**config.mk**
```make
export PLATFORM = ihp-sg13g2
export DESIGN_NAME = uart_mmio_periph
export DESIGN_NICKNAME = d
export VERILOG_FILES = /design/src/rtl/uart_mmio_periph.sv
export SDC_FILE = /design/constraint.sdc
export NUM_CORES = 1
export LEC_CHECK = 0
export ABC_AREA = 1
export BUFFER_PORTS_ARGS = -buffer_cell sg13g2_buf_2
export CAP_MARGIN = 20
export CORE_ASPECT_RATIO = 1.5
export CORE_MARGIN = 30
export CORE_UTILIZATION = 40
export CTS_CLUSTER_DIAMETER = 150
export DETAILED_ROUTE_END_ITERATION = 6
export PLACE_DENSITY = 0.56
export SLEW_MARGIN = 15
export SYNTH_ARGS = -nofsm -noshare
export SYNTH_HDL_FRONTEND = slang
export SYNTH_SLANG_ARGS = --single-unit
```
**constraint.sdc**
```tcl
create_clock -name clk -period 4.2 [get_ports clk]
set_input_delay 0 -clock clk [delete_from_list [all_inputs] [get_ports clk]]
set_output_delay 0 -clock clk [all_outputs]
set_load 0.005 [all_outputs]
```
**src/rtl/uart_mmio_periph.sv**
```systemverilog
// Memory-mapped UART: TXDATA/RXDATA/STATUS/CTRL window, TX/RX FIFOs, 8N1 serial engines.
// Define UART_PARITY_EN to add an even-parity bit to both TX and RX frames.
module uart_mmio_periph #(
  parameter logic [31:0] BASE_ADDR    = 32'h0001_0000,
  parameter int unsigned CLKS_PER_BIT = 868,
  parameter int unsigned TX_DEPTH     = 8,
  parameter int unsigned RX_DEPTH     = 8
) (
  input  logic        clk,
  input  logic        Rst,
  input  logic [31:0] mem_addr,
  input  logic [31:0] mem_din,
  input  logic        mem_wea,
  input  logic        mem_rea,
  input  logic [3:0]  mem_en,
  output logic        mmio_hit,
  output logic [31:0] mmio_dout,
  output logic        mem_hold,
  output logic        uart_IRQ,
  input  logic        rx,
  output logic        tx
);

  localparam int unsigned TxAw = $clog2(TX_DEPTH);
  localparam int unsigned RxAw = $clog2(RX_DEPTH);
  localparam int unsigned Cw   = $clog2(CLKS_PER_BIT);
  localparam logic [Cw-1:0]   BitLast  = Cw'(CLKS_PER_BIT - 1);
  localparam logic [Cw-1:0]   HalfLast = Cw'(CLKS_PER_BIT / 2 - 1);
  localparam logic [Cw-1:0]   CntOne   = Cw'(1);
  localparam logic [TxAw:0]   TxPtrOne = (TxAw + 1)'(1);
  localparam logic [RxAw:0]   RxPtrOne = (RxAw + 1)'(1);

  typedef enum logic [2:0] {StIdle, StStart, StData, StParity, StStop} uart_state_e;

  // Bus decode
  logic       w_in_win, w_wr, w_rd;
  logic [1:0] w_off;
  logic       w_tx_wr, w_stat_wr, w_ctrl_wr, w_rx_rd;
  logic       w_unused;

  assign w_in_win  = (mem_addr[31:4] == BASE_ADDR[31:4]) && (|mem_en);
  assign w_wr      = w_in_win & mem_wea;
  assign w_rd      = w_in_win & mem_rea;
  assign w_off     = mem_addr[3:2];
  assign w_tx_wr   = w_wr && (w_off == 2'd0);
  assign w_stat_wr = w_wr && (w_off == 2'd2);
  assign w_ctrl_wr = w_wr && (w_off == 2'd3);
  assign w_rx_rd   = w_rd && (w_off == 2'd1);
  assign w_unused  = ^{mem_addr[1:0], mem_din[31:8]};

  // TX FIFO
  logic [7:0]  r_tx_mem [TX_DEPTH];
  logic [TxAw:0] r_tx_wptr, r_tx_rptr;
  logic        w_tx_empty, w_tx_full, w_tx_push, w_tx_pop;
  logic [7:0]  w_tx_head;

  assign w_tx_empty = (r_tx_wptr == r_tx_rptr);
  assign w_tx_full  = (r_tx_wptr[TxAw] != r_tx_rptr[TxAw]) &&
                      (r_tx_wptr[TxAw-1:0] == r_tx_rptr[TxAw-1:0]);
  assign w_tx_head  = r_tx_mem[r_tx_rptr[TxAw-1:0]];
  // A pop in the same cycle frees the slot, so the stalled write completes immediately.
  assign w_tx_push  = w_tx_wr && (!w_tx_full || w_tx_pop);
  assign mem_hold   = w_tx_wr && w_tx_full && !w_tx_pop;

  always_ff @(posedge clk) begin
    if (w_tx_push) r_tx_mem[r_tx_wptr[TxAw-1:0]] <= mem_din[7:0];
  end

  // RX FIFO
  logic [7:0]  r_rx_mem [RX_DEPTH];
  logic [RxAw:0] r_rx_wptr, r_rx_rptr;
  logic        w_rx_empty, w_rx_full, w_rx_push, w_rx_pop, w_rx_push_req, w_ovr_set;
  logic [7:0]  r_rx_shift;

  assign w_rx_empty = (r_rx_wptr == r_rx_rptr);
  assign w_rx_full  = (r_rx_wptr[RxAw] != r_rx_rptr[RxAw]) &&
                      (r_rx_wptr[RxAw-1:0] == r_rx_rptr[RxAw-1:0]);
  assign w_rx_pop   = w_rx_rd && !w_rx_empty;
  assign w_rx_push  = w_rx_push_req && (!w_rx_full || w_rx_pop);
  assign w_ovr_set  = w_rx_push_req && w_rx_full && !w_rx_pop;

  always_ff @(posedge clk) begin
    if (w_rx_push) r_rx_mem[r_rx_wptr[RxAw-1:0]] <= r_rx_shift;
  end

  // TX engine: shift register carries {parity, data} so the parity bit falls out after bit 7
  uart_state_e   r_tx_state, w_tx_state_d;
  logic [Cw-1:0] r_tx_cnt, w_tx_cnt_d;
  logic [2:0]    r_tx_bit, w_tx_bit_d;
  logic [8:0]    r_tx_shift, w_tx_shift_d;
  logic          w_tx_line, w_tx_bit_end;

  assign w_tx_bit_end = (r_tx_cnt == BitLast);

  always_comb begin
    w_tx_state_d = r_tx_state;
    w_tx_cnt_d   = r_tx_cnt + CntOne;
    w_tx_bit_d   = r_tx_bit;
    w_tx_shift_d = r_tx_shift;
    w_tx_pop     = 1'b0;
    w_tx_line    = 1'b1;
    case (r_tx_state)
      StIdle: begin
        w_tx_cnt_d = '0;
        if (!w_tx_empty) begin
          w_tx_pop     = 1'b1;
          w_tx_shift_d = {^w_tx_head, w_tx_head};
          w_tx_state_d = StStart;
        end
      end
      StStart: begin
        w_tx_line = 1'b0;
        if (w_tx_bit_end) begin
          w_tx_cnt_d   = '0;
          w_tx_bit_d   = 3'd0;
          w_tx_state_d = StData;
        end
      end
      StData: begin
        w_tx_line = r_tx_shift[0];
        if (w_tx_bit_end) begin
          w_tx_cnt_d   = '0;
          w_tx_shift_d = {1'b1, r_tx_shift[8:1]};
          w_tx_bit_d   = r_tx_bit + 3'd1;
          if (r_tx_bit == 3'd7) begin
`ifdef UART_PARITY_EN
            w_tx_state_d = StParity;
`else
            w_tx_state_d = StStop;
`endif
          end
        end
      end
`ifdef UART_PARITY_EN
      StParity: begin
        w_tx_line = r_tx_shift[0];
        if (w_tx_bit_end) begin
          w_tx_cnt_d   = '0;
          w_tx_state_d = StStop;
        end
      end
`endif
      StStop: begin
        if (w_tx_bit_end) begin
          w_tx_cnt_d = '0;
          if (!w_tx_empty) begin
            w_tx_pop     = 1'b1;
            w_tx_shift_d = {^w_tx_head, w_tx_head};
            w_tx_state_d = StStart;
          end else begin
            w_tx_state_d = StIdle;
          end
        end
      end
      default: w_tx_state_d = StIdle;
    endcase
  end

  // RX engine behind a 2-flop synchronizer
  logic          r_rx_s1, r_rx_s2;
  uart_state_e   r_rx_state, w_rx_state_d;
  logic [Cw-1:0] r_rx_cnt, w_rx_cnt_d;
  logic [2:0]    r_rx_bit, w_rx_bit_d;
  logic [7:0]    w_rx_shift_d;
  logic          r_rx_par_bad, w_rx_par_bad_d, w_par_set;
  logic          w_rx_bit_end;

  assign w_rx_bit_end = (r_rx_cnt == BitLast);

  always_comb begin
    w_rx_state_d   = r_rx_state;
    w_rx_cnt_d     = r_rx_cnt + CntOne;
    w_rx_bit_d     = r_rx_bit;
    w_rx_shift_d   = r_rx_shift;
    w_rx_par_bad_d = r_rx_par_bad;
    w_rx_push_req  = 1'b0;
    w_par_set      = 1'b0;
    case (r_rx_state)
      StIdle: begin
        w_rx_cnt_d     = '0;
        w_rx_par_bad_d = 1'b0;
        if (!r_rx_s2) w_rx_state_d = StStart;
      end
      StStart: begin
        if (r_rx_cnt == HalfLast) begin
          w_rx_cnt_d   = '0;
          w_rx_bit_d   = 3'd0;
          w_rx_state_d = r_rx_s2 ? StIdle : StData;
        end
      end
      StData: begin
        if (w_rx_bit_end) begin
          w_rx_cnt_d   = '0;
          w_rx_shift_d = {r_rx_s2, r_rx_shift[7:1]};
          w_rx_bit_d   = r_rx_bit + 3'd1;
          if (r_rx_bit == 3'd7) begin
`ifdef UART_PARITY_EN
            w_rx_state_d = StParity;
`else
            w_rx_state_d = StStop;
`endif
          end
        end
      end
`ifdef UART_PARITY_EN
      StParity: begin
        if (w_rx_bit_end) begin
          w_rx_cnt_d     = '0;
          w_rx_par_bad_d = ^{r_rx_shift, r_rx_s2};
          w_par_set      = w_rx_par_bad_d;
          w_rx_state_d   = StStop;
        end
      end
`endif
      StStop: begin
        if (w_rx_bit_end) begin
          // Framing errors (stop low) are dropped silently
          w_rx_push_req = r_rx_s2 && !r_rx_par_bad;
          w_rx_state_d  = StIdle;
        end
      end
      default: w_rx_state_d = StIdle;
    endcase
  end

  // Register file and read path
  logic        r_irq_en, r_rx_ovr, r_par_err, r_tx, r_hit, w_par_clr;
  logic [31:0] r_dout, w_rdata;

`ifdef UART_PARITY_EN
  assign w_par_clr = w_stat_wr && mem_din[4];
`else
  assign w_par_clr = 1'b0;
`endif

  always_comb begin
    w_rdata = '0;
    case (w_off)
      2'd1:    w_rdata = {24'b0, w_rx_empty ? 8'h00 : r_rx_mem[r_rx_rptr[RxAw-1:0]]};
      2'd2:    w_rdata = {27'b0, r_par_err, r_rx_ovr, w_tx_full, w_tx_empty, !w_rx_empty};
      2'd3:    w_rdata = {31'b0, r_irq_en};
      default: w_rdata = '0;
    endcase
  end

  always_ff @(posedge clk) begin
    if (Rst) begin
      r_tx_wptr    <= '0;
      r_tx_rptr    <= '0;
      r_rx_wptr    <= '0;
      r_rx_rptr    <= '0;
      r_tx_state   <= StIdle;
      r_tx_cnt     <= '0;
      r_tx_bit     <= '0;
      r_tx_shift   <= '1;
      r_rx_state   <= StIdle;
      r_rx_cnt     <= '0;
      r_rx_bit     <= '0;
      r_rx_shift   <= '0;
      r_rx_par_bad <= 1'b0;
      r_rx_s1      <= 1'b1;
      r_rx_s2      <= 1'b1;
      r_irq_en     <= 1'b0;
      r_rx_ovr     <= 1'b0;
      r_par_err    <= 1'b0;
      r_tx         <= 1'b1;
      r_hit        <= 1'b0;
      r_dout       <= '0;
    end else begin
      if (w_tx_push) r_tx_wptr <= r_tx_wptr + TxPtrOne;
      if (w_tx_pop)  r_tx_rptr <= r_tx_rptr + TxPtrOne;
      if (w_rx_push) r_rx_wptr <= r_rx_wptr + RxPtrOne;
      if (w_rx_pop)  r_rx_rptr <= r_rx_rptr + RxPtrOne;
      r_tx_state   <= w_tx_state_d;
      r_tx_cnt     <= w_tx_cnt_d;
      r_tx_bit     <= w_tx_bit_d;
      r_tx_shift   <= w_tx_shift_d;
      r_rx_state   <= w_rx_state_d;
      r_rx_cnt     <= w_rx_cnt_d;
      r_rx_bit     <= w_rx_bit_d;
      r_rx_shift   <= w_rx_shift_d;
      r_rx_par_bad <= w_rx_par_bad_d;
      r_rx_s1      <= rx;
      r_rx_s2      <= r_rx_s1;
      if (w_ctrl_wr) r_irq_en <= mem_din[0];
      if (w_stat_wr && mem_din[3]) r_rx_ovr <= 1'b0;
      if (w_ovr_set) r_rx_ovr <= 1'b1;
      if (w_par_clr) r_par_err <= 1'b0;
      if (w_par_set) r_par_err <= 1'b1;
      r_tx   <= w_tx_line;
      r_hit  <= w_wr | w_rd;
      r_dout <= w_rd ? w_rdata : 32'h0;
    end
  end

  assign tx        = r_tx;
  assign mmio_hit  = r_hit;
  assign mmio_dout = r_dout;
  assign uart_IRQ  = r_irq_en & !w_rx_empty;

endmodule

```
==> impl_metrics.csv, run 1 <==
group,metric,value,unit
run_status,status,"complete, no violations",
setup_path,arrival,2.28,ns
clock_network,cts_setup_buffers,0,
detailed_routing,drtIter0Drc,467,
final_layout,num_antenna_cells,0,
sta,rsz0062_at_grt,"false",
floorplan,core_area,49900,µm²
yosys,yosysTopAreaCellShare,51.5,%
setup_path,r2r_start,"r_rx_wptr[2]",
sta,finalCritPeriodShare,49.8,%
sta,final_hold_viol_count,0,
global_route,grt_first_pass_wirelength,59100,µm
sta,period_needed,2.09,ns
detailed_routing,via_count,9166,
placed_design,io_buffers,58,
clock_network,cts_made_buffers,32,
floorplan,io_pins,109,
global_route,grt_use_total,6.18,%
clock_network,cts_resized,0,
sta,skew,0.00677,ns
final_layout,drive_gt1_share,7.49,%
clock_network,cts_num_sinks,213,
sta,slew_violations,0,
yosys,yosysUniqueCellTypes,34,
setup_path,cp.required,4.38,ns
sta,timing.setup.tns,0,ns
yosys,synth_ff_type,"dfrbpq_1",
yosys,synth_cells,1389,
detailed_routing,first_pass_iters,5,
setup_path,path_max_fanout,8,
final_layout,final_cell_mix,"nand2_1 (314), dfrbpq_1 (213), tiehi (213)",
min_path,whs_endpoint,"r_tx_mem[3][2]",
setup_path,start_kind,"flop",
global_route,grt_pass1_vias,8797,
clock_network,clock_latency,0.30,ns
global_route,overflow,0,
floorplan,die_h,336,µm
final_layout,fin_nets,1768,
run,drv_cap,0,
yosys,synth_top_area_cell,"dfrbpq_1",
min_path,min_delay_path_depth,3,
setup_path,worstReg2RegEnd,"r_rx_mem[6][1]",
sta,final-setup-viol-count,0,
sta,fmax,478,MHz
detailed_routing,finalWirelength,38700,µm
sta,fanout_violations,0,
detailed_routing,routedWlPerCell,22.8,µm
min_path,min_path_type,"input pin to flop",
floorplan,rows,72,
final_layout,final_util,47.3,%
yosys,yosysSeqAreaShare,51.5,%
setup_path,path_class,"flop to flop",
final_layout,layout_commonest_cell,"nand2_1",
clock_network,cts_tree,"built",
yosys,yosys_register_bits,213,
power,p_leak,1720,nW
yosys,avgSynthCellArea,14.6,µm²
floorplan,die_area,81900,µm²
detailed_routing,ant_nets,0,
yosys,yosysWarnings,1,
global_route,grt_max_degree,9,
floorplan,n_tap_cell,0,
yosys,netlist_area,20300,µm²
setup_path,reg2reg_depth,13,
clock_network,cts-root-buf,"buf_8",
placed_design,gp_congestion,0.481,
min_path,worstHoldStart,"mem_din[2]",
power,vdd_drop_max,4400,µV
clock_network,cts_buffer_depth,3,
global_route,grt_antenna_before_repair,0,
floorplan,die_w,244,µm
setup_path,r2r_setup_slack,2.11,ns
floorplan,start_util,40.6,%
final_layout,syn_to_final_growth,16.3,%
setup_path,end_kind,"flop",
clock_network,htree_levels,2,
clock_network,clk_pin_slew_worst_paths,0.03,ns
placed_design,hpwl,30600,µm
sta,slew_headroom,76.2,%
detailed_routing,drc,0,
detailed_routing,post_drt_via_cell_ratio,5.41,
yosys,synthTopCellsByArea,"dfrbpq_1 (51%), nand2_1 (11%), o21ai_1 (6.7%)",
sta,worst_pin_slew,0.597,ns
power,power.density,202,nW/µm²
## stage by stage
stage	cells	hold slack [ns]	cell area [µm²]	setup slack (ns)	total power, mW
after floorplan	1624	0.0966	22000	2.85	3.05
after global placement	1654	0.166	22100	2.16	3.12
after detailed placement	1654	0.168	22100	2.11	3.12
after CTS	1695	0.00686	23600	2.10	4.78
after global routing	1695	0.0159	23600	1.88	4.90
final	1695	0.0205	23600	2.11	4.76
## critical path: stages, from the launching register on
cell and delay [ns]:
dfrbpq_1 0.24, xor2_1 0.13, nand3b_1 0.11, nor2b_2 0.05, nor3_2 0.09, nand3_1 0.24
nand2_2 0.09, nand2_2 0.16, nor2_2 0.17, buf_1 0.18, buf_1 0.21, nand2_2 0.19
nand2_1 0.07, nand2_1 0.05
## power breakdown
group	internal, mW	switching (mW)	total [mW]
clock network	1.07	0.586	1.65
registers	2.81	0.0223	2.83
logic	0.0877	0.187	0.275
total	3.96	0.795	4.76
## worst max path at each step
stage / endpoint / slack (ns) / depth (start not counted) / startpoint
finish: r_rx_mem[6][1] / 2.11 / 13 / r_rx_wptr[2]
global route: r_rx_mem[6][1] / 1.88 / 13 / r_rx_wptr[2]
CTS: r_rx_mem[6][1] / 2.10 / 13 / r_rx_wptr[2]
detailed placement: r_rx_mem[6][1] / 2.11 / 13 / r_rx_wptr[2]
global placement: r_rx_mem[6][1] / 2.16 / 13 / r_rx_wptr[2]
floorplan: r_rx_mem[6][4] / 2.85 / 14 / r_rx_wptr[2]
## timing repair
item,in CTS,in global routing
endpoints found under the hold margin,11,0
setup endpoints to repair,0,0
hold buffers,7,0
## synthesized netlist by cell type (all sizes together) (2+ instances only)
library cell and count:
nor3 42, buf 103, nand3 97, a21oi 89
nand2 326, xor2 2, nor2b 8, and3 2
nand2b 64, a21o 8, inv 141, nor2 94
xnor2 21, nor4 11, o21ai 149, dfrbpq 213
nand4 7, nand3b 3, and2 4
## metal layers
metal / routed length (µm) / vias up / global-route usage [%]
Metal2: 24300 / 4033 / 18.2
Metal5: 0 / - / 0
Metal1: - / 4986 / -
Metal3: 12900 / 147 / 7.36
Metal4: 1480 / 0 / 0.322
## kinds of logic after synthesis
group                  share of synthesized area (%)
AO/OA/AOI/OAI                                   11.3
XOR/XNOR                                        1.65
buffers and inverters                           8.69
flip-flops                                      51.5
multiplexers                                  0.0895
other                                         0.0716
AND/OR/NAND/NOR                                 26.7
## registers in the layout, indices dropped and copies added, names as in the netlist, 3 cells and up, named ones only
signal,count
r_rx_mem,64
r_tx_mem,64
r_rx_cnt,10
r_tx_cnt,10
r_tx_shift,9
mmio_dout,8
r_rx_shift,8
r_rx_rptr,4
r_rx_wptr,4
r_tx_rptr,4
r_tx_wptr,4
r_rx_bit,3
r_rx_state,3
r_tx_bit,3
r_tx_state,3
## area by class of cell
| type | count | area [µm²] |
|---|---|---|
| multi-input cells | 930 | 8060 |
| fillers | 3095 | 26300 |
| tie cells | 237 | 1720 |
| repair buffers | 140 | 1180 |
| flip-flops and latches | 213 | 10400 |
| inverters | 141 | 773 |
| clock buffers | 34 | 1410 |
Power figures use the tool's default switching activity.
==> run 2: changes to the inputs <==
- PLACE_DENSITY: 0.56 -> 0.58
- clock period: 4.2 -> 1.7 ns (I/O delays scaled with it)
==> run 2 against run 1 <==
Final cell count increased by 2.9%. Cell area is 2.1% higher. Worst setup slack worse by 1.9 ns. Count of clock-buffer cells in the layout did not move. Core utilization increased by 1.0 points. First-iteration DRC count grew 1.9%. Global-route usage rose by 0.053 points. Sequential share of layout area decreased by 0.92 points. Largest power group unchanged.
==> impl_metrics.csv, run 2 (synthesis results as in run 1) <==
group,metric,value,unit
detailed_routing,finalWirelength,38500,µm
global_route,overflow,0,
sta,skew,0.00977,ns
setup_path,r2r_setup_slack,0.17,ns
detailed_routing,first_pass_iters,4,
detailed_routing,ant_nets,0,
clock_network,clock_latency,0.30,ns
final_layout,final_cells,1744,
setup_path,end_kind,"flop",
setup_path,path_cells,"buf_2 > buf_1 > nand3_1 > nand3_1 > nand2_1 > nand2_1 > nand2_1 > xnor2_1 > nand2_1 > nand3_1 > nand2_1 > nand2_1",
setup_path,slowest_delay,0.19,ns
clock_network,cts_tree,"built",
final_layout,num_antenna_cells,0,
detailed_routing,drc,0,
setup_path,arrival,1.72,ns
floorplan,die_w,244,µm
setup_path,crit_top_cell,"nand2_1",
sta,finalCritPeriodShare,90.1,%
clock_network,htree_levels,2,
min_path,min_path_type,"input pin to flop",
clock_network,cts_made_buffers,32,
global_route,grt_first_pass_wirelength,60200,µm
power,p_leak,1700,nW
run,drv_cap,0,
global_route,grt_antenna_before_repair,0,
sta,rsz0062_at_grt,"false",
run_status,status,"complete, no violations",
floorplan,n_tap_cell,0,
final_layout,layout_commonest_cell,"nand2_1",
power,total_power,11.8,mW
floorplan,die_area,81900,µm²
placed_design,io_buffers,58,
placed_design,hpwl,30600,µm
final_layout,final_cell_mix,"nand2_1 (312), tiehi (213), dfrbpq_1 (212)",
power,power.density,488,nW/µm²
final_layout,drive_gt1_share,9.29,%
sta,slew_headroom,85.1,%
sta,slew_violations,0,
setup_path,start_kind,"flop",
final_layout,syn_to_final_growth,18.8,%
floorplan,io_pins,109,
clock_network,cts-root-buf,"buf_8",
setup_path,reg2reg_depth,12,
clock_network,cts_buffer_depth,3,
power,vdd_drop_max,6510,µV
sta,whs,0.00917,ns
sta,worst_pin_slew,0.373,ns
placed_design,place_inst,1697,
setup_path,path_max_fanout,8,
sta,period_needed,1.53,ns
global_route,grt_use_total,6.24,%
detailed_routing,post_drt_via_cell_ratio,5.36,
floorplan,core_area,49900,µm²
detailed_routing,routedWlPerCell,22.1,µm
placed_design,gp_congestion,0.469,
sta,final-setup-viol-count,0,
setup_path,worstReg2RegEnd,"r_tx_shift[8]",
detailed_routing,via_count,9347,
sta,fmax,653,MHz
sta,final_hold_viol_count,0,
floorplan,start_util,40.6,%
sta,fanout_violations,0,
setup_path,slowest_stage,"dfrbpq_1",
clock_network,cts_num_sinks,213,
setup_path,worstSetupEndpoint,"r_tx_shift[8]",
floorplan,die_h,336,µm
floorplan,rows,72,
setup_path,path_class,"flop to flop",
clock_network,clk_pin_slew_worst_paths,0.03,ns
global_route,grt_pass1_vias,9073,
setup_path,cp.required,1.89,ns
detailed_routing,drtIter0Drc,476,
global_route,grt_max_degree,9,
final_layout,fin_nets,1817,
sta,fin_ws,0.169,ns
placed_design,place_ws,-0.0846,ns
==> run 2: layout make-up <==
type / count / area (µm²)
fill: 3058 / 25800
sequential: 213 / 10400
multi-input combinational: 930 / 8090
tie: 237 / 1720
timing repair buffer: 189 / 1660
clock buffer: 34 / 1410
inverter: 141 / 773
==> run 2: timing repair <==
item	4_1_cts	5_1_grt
setup buffers	1	8
setup endpoints to repair	8	63
endpoints found under the hold margin	5	0
hold buffers	4	0
resized for setup	0	6
pin swaps	1	3
==> run 2: worst max-delay path, delay by kind of cell (launching register included) <==
kind	cells	cell delay (ns)
and+or+nand+nor	9	0.78
buffers and inverters	2	0.32
xor gates and xnor gates	1	0.11
DFF	1	0.19
==> run 2: worst min-delay path by stage <==
stage	from	end	slack (ns)	cells after the start
global placement	rx	r_rx_s1	0.16	2
detailed placement	rx	r_rx_s1	0.16	2
global route	Rst	r_rx_state[0]	0.008	3
finish	Rst	r_rx_bit[2]	0.009	3
CTS	mem_din[2]	r_tx_mem[3][2]	0.0009	3
floorplan	mem_wea	mem_hold	0.1	2
==> run 2: routing by layer <==
metal,wire length [µm],track usage (%),vias to the layer above
Metal3,12700,7.39,209
Metal2,23900,18.3,4051
Metal1,-,-,5085
Metal5,4,0,-
Metal4,1910,0.480,2
==> run 2: metrics by stage <==
| stage | util [%] | TNS [ns] | area, µm² |
|---|---|---|---|
| after global placement | 45.1 | -0.271 | 22500 |
| after CTS | 48.1 | 0 | 24000 |
| after detailed placement | 45.1 | -0.512 | 22500 |
| after global routing | 48.3 | 0 | 24100 |
| after floorplan | - | 0 | 22000 |
| final | 48.3 | 0 | 24100 |
==> run 2: where the power goes <==
group | switching (mW) | internal, mW
Clock | 1.44 | 2.64
Sequential | 0.0522 | 6.94
Combinational | 0.459 | 0.228
==> run 3: changes to the inputs <==
- CELL_PAD_IN_SITES_DETAIL_PLACEMENT: default -> 0
- CELL_PAD_IN_SITES_GLOBAL_PLACEMENT: default -> 2
- CORE_UTILIZATION: 40 -> 35
- PLACE_DENSITY: 0.58 -> 0.75
==> run 3 against run 2 <==
Combinational power increased by 3.2%. Clock power increased by 7.4%. Critical path type unchanged. Flip-flop and latch count unchanged. Hold slack improved by 0.051 ns. Final cell count increased by 0.40%. Critical path depth increased by 3. Via count decreased by 1.9%. First-iteration DRC count decreased by 17%. Largest power group unchanged. Sequential power about the same. Critical endpoint unchanged. Cell area increased by 0.96%. Die area increased by 11%. Fmax decreased by 0.13%.
==> impl_metrics.csv, run 3 (synthesis results as in run 1) <==
group,metric,value,unit
run_status,status,"complete, no violations",
global_route,overflow,0,
detailed_routing,wl_metal3,14400,µm
global_route,grt_use_total,5.84,%
sta,worst_pin_slew,0.288,ns
sta,final_hold_viol_count,0,
final_layout,final_cell_mix,"nand2_1 (312), dfrbpq_1 (213), tiehi (213)",
detailed_routing,routed.top_layer,"Metal5",
setup_path,path_class,"flop to flop",
clock_network,clk_pin_slew_worst_paths,0.03,ns
detailed_routing,routedLengthmetal2,25800,µm
placed_design,gp_congestion,0.487,
floorplan,core_area,57000,µm²
floorplan,die_h,355,µm
setup_path,worstReg2RegEnd,"r_tx_shift[8]",
detailed_routing,route.metal4.wl,381,µm
placed_design,place_ws,-0.00846,ns
power,total_power,12.1,mW
sta,final-setup-viol-count,0,
clock_network,clock_latency,0.25,ns
clock_network,htree_levels,2,
placed_design,io_buffers,58,
final_layout,fin_nets,1824,
power,power.density,497,nW/µm²
power,vdd_drop_max,11200,µV
sta,slew_headroom,88.5,%
setup_path,end_kind,"flop",
sta,skew,0.00645,ns
sta,finalCritPeriodShare,90.2,%
global_route,grt_pass1_vias,9297,
floorplan,die_w,257,µm
detailed_routing,finalWirelength,40600,µm
detailed_routing,ant_nets,0,
placed_design,hpwl,32200,µm
setup_path,arrival,1.67,ns
sta,timing.setup.tns,0,ns
clock_network,cts_made_buffers,32,
global_route,grt_first_pass_wirelength,62200,µm
final_layout,syn_to_final_growth,20.0,%
detailed_routing,post_drt_via_cell_ratio,5.23,
setup_path,cp.required,1.84,ns
detailed_routing,via_count,9165,
detailed_routing,routedWlPerCell,23.2,µm
sta,fin_ws,0.167,ns
setup_path,r2r_setup_slack,0.17,ns
detailed_routing,first_pass_iters,4,
min_path,min_path_type,"input pin to flop",
detailed_routing,drc,0,
sta,rsz0062_at_grt,"false",
floorplan,io_pins,109,
clock_network,cts_num_sinks,213,
sta,fanout_violations,0,
clock_network,cts_buffer_depth,3,
sta,slew_violations,0,
sta,whs,0.0601,ns
final_layout,num_antenna_cells,0,
floorplan,die_area,91000,µm²
final_layout,drive_gt1_share,9.71,%
sta,fmax,652,MHz
clock_network,cts-root-buf,"buf_16",
floorplan,n_tap_cell,0,
power,p_leak,2120,nW
setup_path,reg2reg_depth,15,
clock_network,cts_tree,"built",
final_layout,layout_commonest_cell,"nand2_1",
global_route,grt_max_degree,9,
setup_path,path_max_fanout,8,
sta,period_needed,1.53,ns
setup_path,start_kind,"flop",
final_layout,final_cells,1751,
run,drv_cap,0,
global_route,grt_antenna_before_repair,0,
floorplan,start_util,35.6,%
placed_design,place_inst,1700,
floorplan,rows,77,
detailed_routing,drtIter0Drc,394,
setup_path,worstSetupEndpoint,"r_tx_shift[8]",
==> run 3: cell types whose count changed in the layout (fill, tap and decap cells not counted), moves of 2 or more <==
cell / delta
buf_16: +5
buf_1: -2
buf_2: +7
buf_4: -3
==> run 3: per-stage QoR <==
| stage | utilization (%) | cell area, µm² |
|---|---|---|
| floorplan | - | 22000 |
| global placement | 39.6 | 22600 |
| detailed placement | 39.6 | 22600 |
| CTS | 42.4 | 24200 |
| global route | 42.7 | 24300 |
| finish | 42.7 | 24300 |
==> run 3: routing by layer <==
| layer | track usage (%) | up-vias |
|---|---|---|
| Metal4 | 0 | 2 |
| Metal5 | 0 | - |
| Metal2 | 16.5 | 4000 |
| Metal3 | 7.75 | 66 |
| Metal1 | - | 5097 |
==> run 3: worst max-delay path, cell delays in order, from the launching register on <==
cell	delay (ns)
dfrbpq_1	0.18
buf_2	0.11
buf_2	0.13
buf_1	0.11
a21oi_1	0.09
nand2_1	0.08
nand3_1	0.05
nand2_1	0.12
nand2_1	0.06
nand2_1	0.09
nand2_1	0.06
nand2_1	0.09
nand2_1	0.05
nand3_1	0.08
nand2_1	0.05
nand2_1	0.04
==> run 3: area by class of cell <==
class	instances	area, µm²
inverters	141	775
repair buffers	196	1790
flip-flops and latches	213	10400
tie cells	237	1720
clock buffers	34	1520
fillers	3649	32700
multi-input cells	930	8080
==> run 3: worst min-delay path by stage <==
stage | from | end | depth (start not counted)
after floorplan | mem_wea | mem_hold | 2
after global placement | rx | r_rx_s1 | 2
after detailed placement | rx | r_rx_s1 | 2
after CTS | mem_rea | mmio_hit | 4
after global routing | mem_din[1] | r_tx_mem[5][1] | 3
final | mem_rea | mmio_hit | 4
==> run 3: repair_timing <==
item,CTS,global route
pin swaps,1,4
endpoints found under the setup margin,7,89
resized for setup,0,10
setup buffers,2,12
hold buffers,3,0
endpoints found under the hold margin,5,0
==> run 3: power breakdown <==
part | internal [mW] | switching (mW) | total, mW
registers | 6.94 | 0.0534 | 7.00
clock network | 2.87 | 1.51 | 4.38
logic | 0.230 | 0.479 | 0.709
total | 10.0 | 2.04 | 12.1
